File: src/rtl/synch_mod_n_counter_7.sv
// Synchronous modulo-N clock divider. Odd N with DUTY_50 set uses a falling-edge
// copy of the rising-edge phase register to stretch the high phase by half a cycle.
module synch_mod_n_counter_7 #(
  parameter int N       = 7,
  parameter int DUTY_50 = 1,
  parameter int W       = (N < 2) ? 1 : $clog2(N)
) (
  input  logic clk,
  input  logic rst_n,
  output logic clk_out
);

  localparam int            H       = N / 2;
  localparam logic [W-1:0]  CNT_MAX = W'(N - 1);
  localparam logic [W-1:0]  H_W     = W'(H);

  logic [W-1:0] r_cnt;
  logic [W-1:0] w_cnt_nxt;
  logic         r_pos_q;

  if (N < 2) begin : g_bad_n
    $error("synch_mod_n_counter_7: N must be at least 2");
  end

  always_comb begin
    w_cnt_nxt = (r_cnt == CNT_MAX) ? '0 : r_cnt + W'(1);
  end

  // Reset parks the counter at N-1 so the first counting edge wraps to 0 and
  // starts a full-length high phase.
  always_ff @(posedge clk or posedge rst_n) begin
    if (rst_n) begin
      r_cnt   <= CNT_MAX;
      r_pos_q <= 1'b0;
    end else begin
      r_cnt   <= w_cnt_nxt;
      r_pos_q <= (w_cnt_nxt < H_W);
    end
  end

  if (((N % 2) == 1) && (DUTY_50 != 0)) begin : g_half_cycle
    logic r_neg_q;

    // neg_q is still 0 when pos_q rises and still 1 when pos_q falls, so the
    // OR output has exactly one rise and one fall per period.
    always_ff @(negedge clk or posedge rst_n) begin
      if (rst_n) begin
        r_neg_q <= 1'b0;
      end else begin
        r_neg_q <= r_pos_q;
      end
    end

    assign clk_out = r_pos_q | r_neg_q;
  end else begin : g_rise_only
    assign clk_out = r_pos_q;
  end

endmodule

File: config.mk
export PLATFORM = ihp-sg13g2
export DESIGN_NAME = synch_mod_n_counter_7
export DESIGN_NICKNAME = d
export VERILOG_FILES = /design/src/rtl/synch_mod_n_counter_7.sv
export SDC_FILE = /design/constraint.sdc
export NUM_CORES = 1
export LEC_CHECK = 0
export BUFFER_PORTS_ARGS = -buffer_cell sg13g2_buf_4
export CAP_MARGIN = 20
export CORE_AREA = 20 20 83 86
export DETAILED_ROUTE_END_ITERATION = 7
export DIE_AREA = 0 0 103 106
export GPL_ROUTABILITY_DRIVEN = 0
export HOLD_SLACK_MARGIN = 0.03
export SLEW_MARGIN = 20
export SYNTH_ARGS = -nofsm -noshare
export SYNTH_HDL_FRONTEND = slang
export SYNTH_SLANG_ARGS = --single-unit
File: constraint.sdc
create_clock -name clk -period 1 [get_ports clk]
set_input_delay 0.15 -clock clk [delete_from_list [all_inputs] [get_ports clk]]
set_output_delay 0.15 -clock clk [all_outputs]
set_load 0.03 [all_outputs]
## Word-level counts from Yosys, hierarchy flattened

Index checks and enable logic that the tools add are counted.

| word-level totals | value |
|---|---|
| register bits | 5 |
| bits of input ports | 2 |
| output and inout bits | 1 |
| logic and storage cells | 8 |

| cells by class | value |
|---|---|
| add/sub/neg operators | 1 |
| order comparisons | 1 |
| equality and inequality tests | 1 |
| mux-type cells | 1 |
| bitwise gates (word level) | 1 |

Operators with widths:

| kind | count |
|---|---|
| 3-bit by 1-bit adder with 3-bit output (second input constant) | 1 |
| 3-bit equality test (second input constant) | 1 |
| 3-bit by 2-bit < comparator with 1-bit output (second input constant) | 1 |
| 3-bit 2-to-1 mux | 1 |
| 1-bit bitwise OR | 1 |

## Logic depth before layout (Yosys ltp)

| depth | value |
|---|---|
| depth after elaboration | 3 |
| mapped depth | 2 |

==> results.txt <==
----------------------------------------------------
[Logic synthesis]
  Xor and xnor area share after synthesis ... 4.17%
  Post-synthesis cell type count ... 9
  Post-synthesis average cell area ... 21.8 sq um
  Syn_nets ... 18
  Synthesized instance count ... 16
  Most frequently used cell type in the post-synthesis netlist ... sg13g2_dfrbpq_1
  Dominant combinational cell family by area after synthesis ... simple AND/OR/NAND/NOR gates
  Leading cell types by count after synthesis ... sg13g2_dfrbpq_1, sg13g2_nor2_1, sg13g2_inv_1
  Synth top area cells ... sg13g2_dfrbpq_1, sg13g2_nor2_1, sg13g2_mux2_1, sg13g2_xnor2_1, sg13g2_inv_1
  Mapped Area ... 348 sq um
  Fraction of synthesized area in multiplexers ... 5.21%
  Area fraction in compound gates after synthesis ... 2.60%
  Main flop type after synthesis ... sg13g2_dfrbpq_1
  Top cell type's share of synthesized area ... 70.3%
  Area share of and/or/nand/nor cells after synthesis ... 14.6%
  Number of synthesized register bits ... 5
  YS warnings ... 1
  Dominant cell type by area after synthesis ... sg13g2_dfrbpq_1
  Share of synthesized area occupied by flip-flops and latches ... 70.3%

[Status]
  Violated checks ... setup timing
  Result of the run ... finished, violations left

[Critical path]
  Sort of element at the end of the critical path ... primary output
  Data arrival, critical path ... 1.03 ns
  Peak fanout along the critical path ... 1
  Worst-case register-to-register setup slack ... 0.23 ns
  Req. time, crit path ... 0.85 ns
  Category of the most critical setup path ... flop to primary output
  Kind of start point of the critical path ... flop

[Routing]
  Number of remaining DRC errors ... 0
  Via-to-Cell Ratio ... 4.87
  Initial DRT Pass Iterations ... 2
  Post-detailed-route wirelength per cell ... 18.2 um
  Iteration-0 DRC Markers ... 2
  Total Routed Length ... 418 um
  Routed vias ... 112
  Final ANT Viol Nets ... 0

[Placed design]
  Number of port buffers ... 2
  Placed cell count ... 19
  Area after DPL ... 385 sq um

[Timing]
  Fin. max-slew vios ... 0
  Number of max-fanout violations in the final report ... 0
  Minimum setup slack in the final design ... -0.176 ns
  RSZ-0062 raised after global routing ... true
  Clk_skew ... 0.0347 ns
  Accumulated negative setup slack ... -0.176 ns
  Worst hold slack after final layout ... 0.292 ns
  Relative slew slack ... 95.7%
  Final Hold Vio Count ... 0
  Count of final setup violators ... 1
  Actual slew at the worst max-slew pin ... 0.107 ns

[Die]
  Num tapcells ... 0
  Initial Utilization ... 9.23%
  Number of placement rows ... 16
  Die extent in x ... 103 um
  Die outline area ... 10900 sq um
  Die Y ... 106 um
  Std-Cell Core Area ... 3770 sq um
  # IOs ... 3

[CTS]
  Clk pin slew, worst setup/hold paths ... 0.03 ns
  H-Tree Level Count ... 1
  Cts hold-fix bufs ... 0
  Sinks on the clock net ... 5
  Clock tree from TritonCTS ... done
  Post-cts repair resize count ... 0
  Latest clock arrival within the worst-skew pair ... 0.17 ns
  CTS buffer count ... 3
  Max Buffers Root-to-Sink ... 2
  Number of setup buffers added after CTS ... 0
  Clock tree root driver cell ... sg13g2_buf_2

[GRT]
  Antenna violations before repair ... 0
  Gr usage total ... 0.703%
  Vias in the first global route ... 123
  Maximum number of pins on one net before global-route repair ... 6
  Aggregate global routing overflow ... 0
  Global-route wire length before repair ... 698 um

[Finish]
  Area Growth Syn to Fin ... 19.8%
  Design area ... 417 sq um
  Share of layout cells above drive strength 1 ... 26.1%
  Final-layout fill cell count ... 283
  Number of nets in the final layout ... 26
  Number of antenna cells inserted ... 0
  Layout Cells excl Fill ... 23

[Job]
  Number of max-capacitance violations reported ... 0

[Power]
  Net switching share of the total power ... 14.0%
  Worst ir drop on vdd ... 0.755 mV
  Part of the power in the clock network ... 29.8%
  P per Cell Area ... 949 nW/um^2
  Static Leakage ... 211 nW
  NetSw ... 0.0555 mW
  Power consumption ... 0.396 mW
  Sequential power share ... 68.9%
  Gate power share ... 1.3%
  Design internal power ... 0.340 mW

[Hold path]
  Worst hold path class ... flop to flop

----------------------------------------------------
[cell type report]
cell class	count	area, sq um	area share, %
clock buffer	3	27.2	6.52
clock inverter	2	10.9	2.61
inverter	1	5.44	1.30
multi-input combinational	9	92.5	22.2
sequential	5	245	58.7
timing repair buffer	3	36.3	8.70
[power by group through the flow]
stage | clock [mW] | combinational, mW | sequential [mW]
2_1_floorplan | 0.00746 | 0.00204 | 0.275
3_3_place_gp | 0.00746 | 0.00516 | 0.275
3_5_place_dp | 0.00746 | 0.00540 | 0.275
4_1_cts | 0.123 | 0.00549 | 0.273
5_1_grt | 0.134 | 0.00591 | 0.272
6_report | 0.118 | 0.00528 | 0.273
[path summary, 6_finish.rpt]
kind / endpoint / cells after the start / from
setup / recovery: clk_out / 2 / g_half_cycle.r_neg_q
max in group asynchronous: g_half_cycle.r_neg_q / 2 / rst_n
hold reg to reg: r_cnt[0] / 1 / r_cnt[0]
hold / removal: r_cnt[0] / 1 / r_cnt[0]
min in group asynchronous: r_pos_q / 3 / rst_n
setup reg to reg: g_half_cycle.r_neg_q / 0 / r_pos_q
[cells by family after synthesis]
group	after synthesis
buffers and inverters	2
flip-flops	5
XOR/XNOR	1
AND/OR/NAND/NOR	6
multiplexers	1
AO/OA/AOI/OAI	1
[placed cells by master (no fill, tap or decap)]
cell             n
sg13g2_nor2_1    3
sg13g2_inv_1     3
sg13g2_buf_4     2
sg13g2_buf_1     1
sg13g2_and2_1    1
sg13g2_a21oi_1   1
sg13g2_mux2_1    1
sg13g2_or2_1     1
sg13g2_buf_2     3
sg13g2_dfrbpq_1  5
sg13g2_xnor2_1   1
sg13g2_nand2_2   1
[layer usage]
metal | routed length [um] | GRT usage (%)
Metal5 | 0 | 0
Metal4 | 0 | 0
Metal3 | 220 | 1.58
Metal2 | 197 | 1.15
[sequential cells by signal (all words and copies together) (netlist names)]
signal and flops:
r_cnt 3, r_pos_q 1, g_half_cycle.r_neg_q 1
[through the flow]
| step | setup WS (ns) | util (%) |
|---|---|---|
| floorplan | 0.0359 | - |
| global placement | 0.0125 | 10.2 |
| detailed placement | 0.00799 | 10.2 |
| CTS | -0.188 | 11.1 |
| global route | -0.207 | 11.1 |
| finish | -0.176 | 11.1 |
[critical path: stages (launching register included)]
cell and delay, ns:
sg13g2_dfrbpq_1 0.16, sg13g2_or2_1 0.10, sg13g2_buf_4 0.09
(Power assumes the default switching activity.)
